`src/rtl/mcss_column_feeder.sv`:
```
// Packs 32-bit words into IMG_ROWS-word columns for the MCSS reducer (strobe 1 cycle after the column's last word) and reports per-frame best/column count.
// in_ready drops from in_last until all issued columns have results back; define MCSS_FEEDER_PAD_EN to zero-pad a short final column instead of flagging err_partial.
module mcss_column_feeder #(
    parameter int IMG_ROWS = 4,
    parameter int CNT_W    = 16
) (
    input  logic                   clk,
    input  logic                   rst_n,
    input  logic                   in_valid,
    output logic                   in_ready,
    input  logic [31:0]            in_data,
    input  logic                   in_last,
    output logic                   out_en,
    output logic [IMG_ROWS*32-1:0] out_arr,
    input  logic                   res_valid,
    input  logic [31:0]            res_data,
    output logic                   frame_done,
    output logic [31:0]            frame_best,
    output logic [CNT_W-1:0]       frame_cols,
    output logic                   err_partial
);

    localparam int               ROW_W     = (IMG_ROWS > 1) ? $clog2(IMG_ROWS) : 1;
    localparam logic [ROW_W-1:0] ROW_LAST  = ROW_W'(IMG_ROWS - 1);
    localparam logic [31:0]      BEST_INIT = 32'h8000_0000;

    typedef enum logic {
        S_FILL  = 1'b0,
        S_DRAIN = 1'b1
    } state_t;

    state_t                  state_q, state_d;
    logic [ROW_W-1:0]        row_q;
    logic [31:0]             slot_q [IMG_ROWS];
    logic                    out_en_q;
    logic [IMG_ROWS*32-1:0]  out_arr_q;
    logic [IMG_ROWS*32-1:0]  col_d;
    logic [CNT_W-1:0]        issued_q;
    logic [CNT_W-1:0]        received_q, received_d;
    logic [31:0]             best_q, best_d;
    logic                    frame_done_q;
    logic [31:0]             frame_best_q;
    logic [CNT_W-1:0]        frame_cols_q;
    logic                    err_q;

    logic accept;
    logic at_end;
    logic col_done;
    logic part_end;
    logic issue;
    logic err_set;
    logic drain_exit;

    assign accept   = in_valid && in_ready;
    assign at_end   = (row_q == ROW_LAST);
    assign col_done = accept && at_end;
    assign part_end = accept && in_last && !at_end;

`ifdef MCSS_FEEDER_PAD_EN
    assign issue   = col_done || part_end;
    assign err_set = 1'b0;
`else
    assign issue   = col_done;
    assign err_set = part_end;
`endif

    // Results arriving this cycle count toward the drain check and the running best.
    assign received_d = received_q + CNT_W'(res_valid);
    assign best_d     = (res_valid && ($signed(res_data) > $signed(best_q))) ? res_data : best_q;
    assign drain_exit = (state_q == S_DRAIN) && (received_d == issued_q);

    // ---------------- FSM: state register ----------------
    always_ff @(posedge clk or negedge rst_n) begin
        if (!rst_n) begin
            state_q <= S_FILL;
        end else begin
            state_q <= state_d;
        end
    end

    // ---------------- FSM: next state ----------------
    always_comb begin
        state_d = state_q;
        unique case (state_q)
            S_FILL:  if (accept && in_last) state_d = S_DRAIN;
            S_DRAIN: if (drain_exit)        state_d = S_FILL;
            default: state_d = S_FILL;
        endcase
    end

    // ---------------- FSM: outputs ----------------
    always_comb begin
        in_ready = 1'b0;
        unique case (state_q)
            S_FILL:  in_ready = 1'b1;
            S_DRAIN: in_ready = 1'b0;
            default: in_ready = 1'b0;
        endcase
    end

    // Rows below the current one come from the shadow slots, the current row from
    // the incoming word, and anything above is zero (only reachable when padding).
    always_comb begin
        col_d = '0;
        for (int j = 0; j < IMG_ROWS; j++) begin
            if (ROW_W'(j) < row_q) begin
                col_d[j*32 +: 32] = slot_q[j];
            end else if (ROW_W'(j) == row_q) begin
                col_d[j*32 +: 32] = in_data;
            end else begin
                col_d[j*32 +: 32] = 32'h0;
            end
        end
    end

    // ---------------- column assembly and issue ----------------
    always_ff @(posedge clk or negedge rst_n) begin
        if (!rst_n) begin
            row_q     <= '0;
            out_en_q  <= 1'b0;
            out_arr_q <= '0;
            for (int j = 0; j < IMG_ROWS; j++) begin
                slot_q[j] <= 32'h0;
            end
        end else begin
            out_en_q <= issue;
            if (issue) begin
                out_arr_q <= col_d;
            end
            if (accept) begin
                slot_q[row_q] <= in_data;
                row_q         <= in_last ? '0 : row_q + ROW_W'(1);
            end
        end
    end

    // ---------------- result collection and frame report ----------------
    always_ff @(posedge clk or negedge rst_n) begin
        if (!rst_n) begin
            issued_q     <= '0;
            received_q   <= '0;
            best_q       <= BEST_INIT;
            frame_done_q <= 1'b0;
            frame_best_q <= 32'h0;
            frame_cols_q <= '0;
        end else begin
            frame_done_q <= drain_exit;
            if (drain_exit) begin
                frame_best_q <= best_d;
                frame_cols_q <= issued_q;
                issued_q     <= '0;
                received_q   <= '0;
                best_q       <= BEST_INIT;
            end else begin
                received_q <= received_d;
                best_q     <= best_d;
                if (issue) begin
                    issued_q <= issued_q + CNT_W'(1);
                end
            end
        end
    end

    always_ff @(posedge clk or negedge rst_n) begin
        if (!rst_n) begin
            err_q <= 1'b0;
        end else if (err_set) begin
            err_q <= 1'b1;
        end
    end

    assign out_en      = out_en_q;
    assign out_arr     = out_arr_q;
    assign frame_done  = frame_done_q;
    assign frame_best  = frame_best_q;
    assign frame_cols  = frame_cols_q;
    assign err_partial = err_q;

endmodule

```
`config.mk`:
```
export PLATFORM = ihp-sg13g2
export DESIGN_NAME = mcss_column_feeder
export DESIGN_NICKNAME = d
export VERILOG_FILES = /design/src/rtl/mcss_column_feeder.sv
export SDC_FILE = /design/constraint.sdc
export NUM_CORES = 1
export LEC_CHECK = 0
export BUFFER_PORTS_ARGS = -buffer_cell sg13g2_buf_2
export CAP_MARGIN = 20
export CORE_AREA = 18 18 251 254
export CTS_CLUSTER_DIAMETER = 120
export DETAILED_ROUTE_END_ITERATION = 10
export DIE_AREA = 0 0 269 272
export MAX_ROUTING_LAYER = Metal4
export PLACE_DENSITY = 0.74
export SYNTH_ARGS = -nofsm -noshare
export SYNTH_HDL_FRONTEND = slang
export SYNTH_SLANG_ARGS = --single-unit
```
`constraint.sdc`:
```
create_clock -name clk -period 3.2 [get_ports clk]
set_input_delay 0.64 -clock clk [delete_from_list [all_inputs] [get_ports clk]]
set_output_delay 0.64 -clock clk [all_outputs]
set_load 0.01 [all_outputs]
```
==> results of run 1 <==
-- Yosys cell counts (all sizes together) (10+ instances only) --
cell type	n	area, µm²
nand3	11	99.79
nor2	57	420.9
nor4	11	130.6
nand4	10	108.9
mux2	306	5552
xnor2	43	624.2
nand2b	24	217.7
buf	65	863.7
nor2b	46	420.9
dfrbpq	342	16750
a21oi	11	99.79
o21ai	24	217.7
nand2	24	174.2
a221oi	10	145.2
inv	24	130.6
xor2	29	420.9
-- critical path, delay by kind of cell --
family	cells	cell delay [ns]
and+or+nand+nor	7	1.24
buffers and inverters	4	0.77
AOI/OAI and AO/OA	1	0.20
-- metal layers --
layer   up-vias  global-route usage
Metal2     4134              0.1985
Metal4        0           0.0004172
Metal1     4747                   -
Metal3       78              0.1436
Metal5        -                   -
-- registers in the layout, summed over array words and instances (netlist names) --
signal,flops
frame_best,32
state_q,1
best_q,32
frame_done,1
frame_cols,16
out_en,1
issued_q,16
out_arr,128
received_q,16
err_partial,1
slot_q,96
row_q,2
-- logic make-up (layout without fill, tap and decap cells) --
logic type / Yosys count / in the layout
AO/OA/AOI/OAI: 54 / 54
XOR/XNOR: 72 / 72
buffers and inverters: 89 / 458
flip-flops: 342 / 342
multiplexers: 306 / 306
AND/OR/NAND/NOR: 215 / 215
-- power by group through the flow --
| stage | registers [µW] | clock network, µW | logic (µW) |
|---|---|---|---|
| after global placement | 6300 | 0 | 790 |
| after detailed placement | 6300 | 0 | 810 |
| final | 6260 | 3590 | 817 |
| after floorplan | 6240 | 0 | 679 |
| after CTS | 6260 | 3620 | 817 |
| after global routing | 6280 | 3770 | 894 |
-- per-stage QoR --
step	total power, µW	util	hold slack [ns]	setup slack (ns)
after floorplan	6922	-	0.2840	0.8705
after global placement	7088	0.5363	0.3030	0.3741
after detailed placement	7113	0.5363	0.3028	0.2444
after CTS	10690	0.5803	0.3101	0.5944
after global routing	10940	0.5803	0.3219	0.3400
final	10670	0.5803	0.3005	0.5396
-- cell usage in the layout, fill, tap and decap left out --
master / count
sg13g2_a21o_1: 5
sg13g2_a21oi_1: 11
sg13g2_a221oi_1: 10
sg13g2_a22oi_1: 4
sg13g2_and2_1: 7
sg13g2_and3_1: 1
sg13g2_and4_1: 5
sg13g2_buf_1: 114
sg13g2_buf_16: 48
sg13g2_buf_2: 260
sg13g2_buf_4: 1
sg13g2_buf_8: 10
sg13g2_dfrbpq_1: 342
sg13g2_inv_1: 24
sg13g2_inv_2: 1
sg13g2_mux2_1: 306
sg13g2_nand2_1: 24
sg13g2_nand2b_1: 24
sg13g2_nand3_1: 11
sg13g2_nand3b_1: 7
sg13g2_nand4_1: 10
sg13g2_nor2_1: 55
sg13g2_nor2_2: 2
sg13g2_nor2b_1: 45
sg13g2_nor2b_2: 1
sg13g2_nor3_1: 5
sg13g2_nor4_1: 10
sg13g2_nor4_2: 1
sg13g2_o21ai_1: 24
sg13g2_or2_1: 6
sg13g2_or4_1: 1
sg13g2_xnor2_1: 43
sg13g2_xor2_1: 29
-- cell type report --
type | instances | area (µm²) | area share
timing repair buffer | 376 | 3224 | 0.1020
multi-input combinational | 647 | 9092 | 0.2877
sequential | 342 | 16750 | 0.5302
clock inverter | 1 | 7.258 | 0.0002297
inverter | 24 | 130.6 | 0.004134
clock buffer | 57 | 2390 | 0.07562
-- worst paths after layout --
check / endpoint / slack (ns)
max: issued_q[6] / 0.54
min: err_partial / 0.30
max reg2reg: issued_q[6] / 0.69
min reg2reg: err_partial / 0.30
max in group asynchronous: frame_best[29] / 1.69
min in group asynchronous: frame_best[9] / 0.76
==> out/qor.yml, run 1 <==
yosys:
  post_synth_mux_area_share: 0.2069
  postSynthAreaPerCell_um2: 24.90
  synthCells: 1078
  synth_xor_area_frac: 0.03894
  yosys_register_bits: 342
  yosysWarnings: 1
  postSynth.topFlopCell: "sg13g2_dfrbpq_1"
  dominant_combinational_cell_family_by_area_after_synthesis: "multiplexers"
  net_count_after_synthesis: 1147
  compound_gate_portion_of_the_synthesized_area: 0.02122
  synth_cell_types: 32
  yosys.area_share.simple: 0.07172
  mappedNetlistArea_um2: 26840
  yosysSeqAreaShare: 0.6242
routing:
  avgViaCountPerCell: 6.191
  drt_iter0_drc: 348
  highest_layer_used_for_signal_routing: "Metal4"
  drc: 0
  detail-route-antenna-nets: 0
  average_detailed_routed_wire_length_per_instance_um: 33.07
  wl_um: 47860
  first_pass_iters: 4
  wl_metal4_um: 422
  metal2Wirelength_um: 24650
  routed-wl-metal3_um: 22790
  routed_via_count: 8959
floorplanning:
  boundaryPins: 249
  placeableCoreArea_um2: 54450
  die_area_um2: 73170
  die_w_um: 269
  starting_density_of_the_core: 0.4930
  num_rows: 62
  chipHeight_um: 272
  well_tap_count: 0
clocking:
  numCtsBuffers: 52
  cts_post_setup_buffers_inserted: 0
  tritoncts: "done"
  clkTransAtPathRegs_ns: 0.02
  cts_hold_repair.buffers: 0
  cts.sink_count: 342
  clock_tree.root_cell: "sg13g2_buf_8"
  clock_path_buffers: 3
  clock_tree.htree_level_count: 3
  post_cts_resize_count: 0
  worst_skew_pair.late_latency_ns: 0.32
grt:
  wire_length_of_the_first_global_routing_pass_um: 72610
  globalRouteOverflowTotal: 0
  first_global_vias: 9868
  grt.total_usage: 0.1167
  maximum_number_of_pins_on_one_net_before_global_route_repair: 9
  antenna_found_initial: 0
pwr:
  power_report.internal_total_uw: 8913
  power.share.clock: 0.337
  combinationalPowerShare: 0.077
  total_switching_power_uw: 1752
  cellLeakagePower_uw: 1.674
  vdd_drop_max_uv: 6734
  p_seq_frac: 0.587
  powerDensity_nw_per_um2: 337.6
  sw_frac: 0.1642
setup_path:
  crit_path_start_kind: "primary input"
  worst_r2r_startpoint: "received_q[0]"
  timing.critical_path.cells: "buf_2 > and4_1 > nand4_1 > nor2_1 > nand2_1 > a221oi_1 > nand4_1 > nor4_2 > buf_1 > buf_1 > buf_1 > nor2_1"
  cp.arrival_ns: 2.85
  worstSetupPathType: "primary input to flip-flop"
  maximum_fanout_encountered_on_the_critical_timing_path: 8
  slowest_stage: "sg13g2_nand4_1"
  critPathCaptureType: "flip-flop"
  cp_data_required_time_ns: 3.39
  worst_path_largest_cell_delay_ns: 0.32
  cpMostUsedCell: "sg13g2_buf_1"
  critical_path_startpoint: "res_valid"
  r2r_cells: 11
cells_and_area:
  antenna_cells_inserted: 0
  design.final.nets: 1512
  final_cells: 1447
  final_layout_size_suffix_gt1_frac: 0.2239
  areaGrowthSynthToFinish_pct: 17.72
  fillCellCount: 2605
  post_route_cell_area_um2: 31600
sta:
  finalMaxSlewViolations: 0
  timing.final.crit_period_ns: 2.660
  post-route-period-util: 0.8314
  fmax_mhz: 375.9
  setup-tns-final_ns: 0
  drv_fanout: 0
  slew-limit-headroom: 0.7801
  final.setup_skew_ns: 0.01112
  worst_pin_slew_ns: 0.5513
  final_number_of_hold_violating_endpoints: 0
  grt_setup_unrepaired: "false"
  setup-violations-final: 0
placed_design:
  placedInstanceArea_um2: 29200
  port_buffers: 248
  place.detailed.instances: 1389
  gp_congestion: 0.6878
  dp_hpwl_um: 37000
worst_hold_path:
  hp-start: "err_partial"
  timing.hold.worst.class: "flip-flop to flip-flop"
  min_delay_path_depth: 2
job:
  drv_cap: 0
status:
  run_status: "complete, no violations"
No activity file was read; power rests on OpenSTA's default activity.
==> run 2: changes to the inputs <==
==> constraint.sdc (replaced) <==
create_clock -name clk -period 2.7 [get_ports clk]
set_input_delay 0.54 -clock clk [delete_from_list [all_inputs] [get_ports clk]]
set_output_delay 0.54 -clock clk [all_outputs]
set_load 0.01 [all_outputs]
==> out/qor.yml, run 2 (synthesis gave the netlist of run 1 again) <==
grt:
  first_global_vias: 9966
  globalRouteOverflowTotal: 0
  wire_length_of_the_first_global_routing_pass_um: 72670
  antenna_found_initial: 0
  grt.total_usage: 0.1167
  maximum_number_of_pins_on_one_net_before_global_route_repair: 9
routing:
  average_detailed_routed_wire_length_per_instance_um: 32.80
  detail-route-antenna-nets: 0
  wl_um: 47690
  metal2Wirelength_um: 24660
  routed-wl-metal3_um: 22580
  drt_iter0_drc: 473
  first_pass_iters: 4
  drc: 0
  routed_via_count: 9020
  avgViaCountPerCell: 6.204
  wl_metal4_um: 448
clocking:
  tritoncts: "done"
  numCtsBuffers: 52
  clock_tree.htree_level_count: 3
  worst_skew_pair.late_latency_ns: 0.32
  clkTransAtPathRegs_ns: 0.03
  clock_tree.root_cell: "sg13g2_buf_8"
  cts.sink_count: 342
  clock_path_buffers: 3
floorplanning:
  die_area_um2: 73170
  num_rows: 62
  boundaryPins: 249
  starting_density_of_the_core: 0.4930
  chipHeight_um: 272
  placeableCoreArea_um2: 54450
  die_w_um: 269
  well_tap_count: 0
setup_path:
  cpMostUsedCell: "sg13g2_buf_2"
  maximum_fanout_encountered_on_the_critical_timing_path: 8
  critPathTopFamily: "simple AND/OR/NAND/NOR gates"
  critPathCaptureType: "flip-flop"
  cp.arrival_ns: 2.62
  worst_path_largest_cell_delay_ns: 0.28
  slowest_stage: "sg13g2_nand4_1"
  cp_data_required_time_ns: 2.89
  worstSetupPathType: "primary input to flip-flop"
  timing.critical_path.buf_inv: 5
  timing.critical_path.cells: "buf_2 > and4_1 > nand4_1 > buf_2 > nor3_1 > a21oi_1 > a221oi_1 > nand4_1 > nor4_2 > buf_2 > buf_1 > buf_1 > o21ai_1"
  crit_path_start_kind: "primary input"
cells_and_area:
  antenna_cells_inserted: 0
  final_layout_size_suffix_gt1_frac: 0.2283
  post_route_cell_area_um2: 31730
  multi_input_gate_area_um2: 9092
  fillCellCount: 2588
  design.final.nets: 1519
  layout.cells.most_common_list: "sg13g2_dfrbpq_1, sg13g2_mux2_1, sg13g2_buf_2"
  layout_commonest_cell: "sg13g2_dfrbpq_1"
  max_ffs_per_register: 128
  areaGrowthSynthToFinish_pct: 18.23
  sequential_cell_area_um2: 16750
sta:
  setup-violations-final: 0
  post-route-period-util: 0.8970
  timing.final.ws_setup_ns: 0.2780
  final.setup_skew_ns: 0.007366
  final_number_of_hold_violating_endpoints: 0
  grt_setup_unrepaired: "false"
  drv_fanout: 0
  finalMaxSlewViolations: 0
  fmax_mhz: 412.9
  timing.final.crit_period_ns: 2.422
  worst_pin_slew_ns: 0.3875
  slew-limit-headroom: 0.8455
placed_design:
  dp_hpwl_um: 36950
  gp_congestion: 0.6726
  pre_cts_ws_ns: -0.1157
  placedInstanceArea_um2: 29320
  port_buffers: 248
job:
  drv_cap: 0
status:
  run_status: "complete, no violations"
pwr:
  vdd_drop_max_uv: 6530
  cellLeakagePower_uw: 1.676
  powerDensity_nw_per_um2: 398.5
worst_hold_path:
  timing.hold.worst.class: "flip-flop to flip-flop"
-- run 2: through the flow --
step                power, µW  TNS (ns)  utilization  instances  hold WS, ns
finish                  12650         0       0.5828       1454       0.3054
global route            12970         0       0.5828       1454       0.3196
CTS                     12680         0       0.5825       1452       0.3064
global placement         8412         0       0.5385       1394       0.2932
floorplan                8203         0            -       1078       0.2840
detailed placement       8439    -3.508       0.5385       1394       0.2983
-- run 2: final timing paths --
| check | from | to | slack (ns) | cells after the start |
|---|---|---|---|---|
| min in group asynchronous | rst_n | frame_best[3] | 0.66 | 2 |
| max reg2reg | received_q[0] | state_q | 0.34 | 12 |
| min | err_partial | err_partial | 0.31 | 2 |
| max | res_valid | state_q | 0.28 | 13 |
| max in group asynchronous | rst_n | slot_q[107] | 1.41 | 5 |
| min reg2reg | err_partial | err_partial | 0.31 | 2 |
-- run 2: worst reg2reg max path, stage by stage, from the launching register on --
cell,delay [ns]
sg13g2_dfrbpq_1,0.25
sg13g2_and4_1,0.26
sg13g2_nand4_1,0.22
sg13g2_buf_2,0.15
sg13g2_nor3_1,0.11
sg13g2_a21oi_1,0.06
sg13g2_a221oi_1,0.10
sg13g2_nand4_1,0.28
sg13g2_nor4_2,0.18
sg13g2_buf_2,0.20
sg13g2_buf_1,0.18
sg13g2_buf_1,0.19
sg13g2_o21ai_1,0.08
-- run 2: power by group --
part	switching (µW)	internal (µW)
Clock	1440	2810
Sequential	194	7220
Combinational	447	532
Total	2080	10600
-- run 2: area by class of cell --
| cell class | count | area share |
|---|---|---|
| sequential | 342 | 0.5280 |
| multi-input combinational | 647 | 0.2865 |
| timing repair buffer | 383 | 0.1059 |
| clock buffer | 57 | 0.07530 |
| inverter | 24 | 0.004117 |
| clock inverter | 1 | 0.0002287 |
-- run 2: repair_timing --
item	4_1_cts	5_1_grt
hold buffers	0	0
setup endpoints to repair	0	5
resized for setup	0	0
setup buffers	0	2
-- run 2: routing by layer --
layer / GRT usage / up-vias / share of wire
Metal5: - / - / 0
Metal4: 0 / 0 / 0.0094
Metal3: 0.1422 / 105 / 0.47
Metal2: 0.2006 / 4158 / 0.52
Metal1: - / 4757 / -
==> run 3: changes to the inputs <==
--- a/config.mk
+++ b/config.mk
@@ -8,6 +8,7 @@
 export BUFFER_PORTS_ARGS = -buffer_cell sg13g2_buf_2
 export CAP_MARGIN = 20
 export CORE_AREA = 18 18 251 254
+export CTS_BUF_LIST = sg13g2_buf_4
 export CTS_CLUSTER_DIAMETER = 120
 export DETAILED_ROUTE_END_ITERATION = 10
 export DIE_AREA = 0 0 269 272
==> out/qor.yml, run 3 (synthesis gave the netlist of run 1 again) <==
status:
  run_status: "complete, no violations"
clocking:
  tritoncts: "done"
  worst_skew_pair.late_latency_ns: 0.41
  clock_tree.htree_level_count: 3
  post_cts_resize_count: 0
  cts.sink_count: 342
  clkTransAtPathRegs_ns: 0.06
  clock_tree.root_cell: "sg13g2_buf_4"
  numCtsBuffers: 52
  clock_path_buffers: 3
floorplanning:
  die_w_um: 269
  well_tap_count: 0
  num_rows: 62
  die_area_um2: 73170
  boundaryPins: 249
  starting_density_of_the_core: 0.4930
  placeableCoreArea_um2: 54450
  chipHeight_um: 272
routing:
  metal2Wirelength_um: 23910
  wl_um: 47370
  wl_metal4_um: 700
  routed_via_count: 8955
  average_detailed_routed_wire_length_per_instance_um: 32.58
  detail-route-antenna-nets: 0
  drt_iter0_drc: 411
  first_pass_iters: 4
  highest_layer_used_for_signal_routing: "Metal4"
  routed-wl-metal3_um: 22760
  avgViaCountPerCell: 6.159
  drc: 0
sta:
  grt_setup_unrepaired: "false"
  worst_pin_slew_ns: 0.3898
  drv_fanout: 0
  final_number_of_hold_violating_endpoints: 0
  final.setup_skew_ns: 0.01553
  slew-limit-headroom: 0.8445
  post-route-period-util: 0.8717
  setup-tns-final_ns: 0
  setup-violations-final: 0
  fmax_mhz: 424.9
  timing.hold.ws_ns: 0.3013
  finalMaxSlewViolations: 0
  timing.final.crit_period_ns: 2.354
setup_path:
  cpMostUsedCell: "sg13g2_buf_1"
  worst_path_largest_cell_delay_ns: 0.29
  crit_path_start_kind: "flip-flop"
  cp.arrival_ns: 2.64
  ff2ff_setup_slack_ns: 0.35
  worstSetupPathType: "flip-flop to flip-flop"
  r2r_cells: 11
  critPathTopFamily: "simple AND/OR/NAND/NOR gates"
  timing.critical_path.cells: "nand4_1 > or4_1 > nor2_2 > nand3_1 > xor2_1 > xnor2_1 > nor4_2 > buf_2 > buf_1 > buf_1 > o21ai_1"
  cp_data_required_time_ns: 2.98
  critPathCaptureType: "flip-flop"
  maximum_fanout_encountered_on_the_critical_timing_path: 8
  worst-path-stages: 11
  slowest_stage: "sg13g2_dfrbpq_1"
  timing.critical_path.buf_inv: 3
pwr:
  powerDensity_nw_per_um2: 338.0
  sw_frac: 0.1679
  combinationalPowerShare: 0.096
  power_report.internal_total_uw: 8484
  cellLeakagePower_uw: 1.715
  vdd_drop_max_uv: 3598
  p_seq_frac: 0.722
  power.share.clock: 0.182
  design_power_total_uw: 10200
  total_switching_power_uw: 1712
grt:
  grt.total_usage: 0.1159
  wire_length_of_the_first_global_routing_pass_um: 72220
  first_global_vias: 9954
  globalRouteOverflowTotal: 0
  antenna_found_initial: 0
  maximum_number_of_pins_on_one_net_before_global_route_repair: 9
cells_and_area:
  final_design_utilization: 0.5542
  antenna_cells_inserted: 0
  design.final.nets: 1519
  layout.cells.most_common_list: "sg13g2_dfrbpq_1, sg13g2_mux2_1, sg13g2_buf_2"
  final_layout_size_suffix_gt1_frac: 0.2283
  max_ffs_per_register: 128
  layout_commonest_cell: "sg13g2_dfrbpq_1"
  areaGrowthSynthToFinish_pct: 12.41
placed_design:
  gp_congestion: 0.6726
  dp_hpwl_um: 36950
  port_buffers: 248
worst_hold_path:
  timing.hold.worst.class: "primary input to flip-flop"
  min_delay_path_depth: 2
job:
  drv_cap: 0
[run 3: area by class of cell]
type / instances / area, µm²
clock buffer: 57 / 827.4
clock inverter: 1 / 7.258
fill: 2738 / 24270
inverter: 24 / 130.6
multi-input combinational: 647 / 9092
sequential: 342 / 16750
timing repair buffer: 383 / 3360
[run 3: final timing paths]
kind	end	startpoint
max in group asynchronous	slot_q[111]	rst_n
min in group asynchronous	frame_best[3]	rst_n
hold / removal	row_q[1]	in_last
hold reg to reg	out_arr[25]	slot_q[121]
setup reg to reg	state_q	received_q[5]
setup / recovery	state_q	received_q[5]
[run 3: per-stage QoR]
step | setup WS (ns) | instance area [µm²] | std cells
after global placement | 0.04785 | 29320 | 1394
after floorplan | 0.4705 | 26840 | 1078
after CTS | 0.2538 | 30160 | 1452
after detailed placement | -0.1157 | 29320 | 1394
final | 0.3463 | 30170 | 1454
after global routing | 0.09739 | 30170 | 1454
[run 3: power by group through the flow]
stage	Sequential, µW	Combinational, µW	Clock (µW)
finish	7360	977	1860
detailed placement	7470	972	0
CTS	7360	979	1890
global route	7380	1070	2060
global placement	7460	953	0
floorplan	7400	805	0
[run 3: timing repair]
action                     in CTS  in global routing
hold buffers                    0                  0
setup endpoints to repair       0                  3
setup buffers                   0                  2
[run 3: worst register-to-register path, delay by kind of cell (launching register included)]
family | cells | stage delay, ns
and+or+nand+nor | 5 | 0.92
AOI/OAI and AO/OA | 1 | 0.08
xor gates and xnor gates | 2 | 0.39
DFF | 1 | 0.29
buffers and inverters | 3 | 0.56
[run 3: metal layers]
layer / GRT usage / up-vias
Metal1: - / 4751
Metal2: 0.1962 / 4114
Metal3: 0.1424 / 90
Metal4: 0.001311 / 0
Metal5: - / -
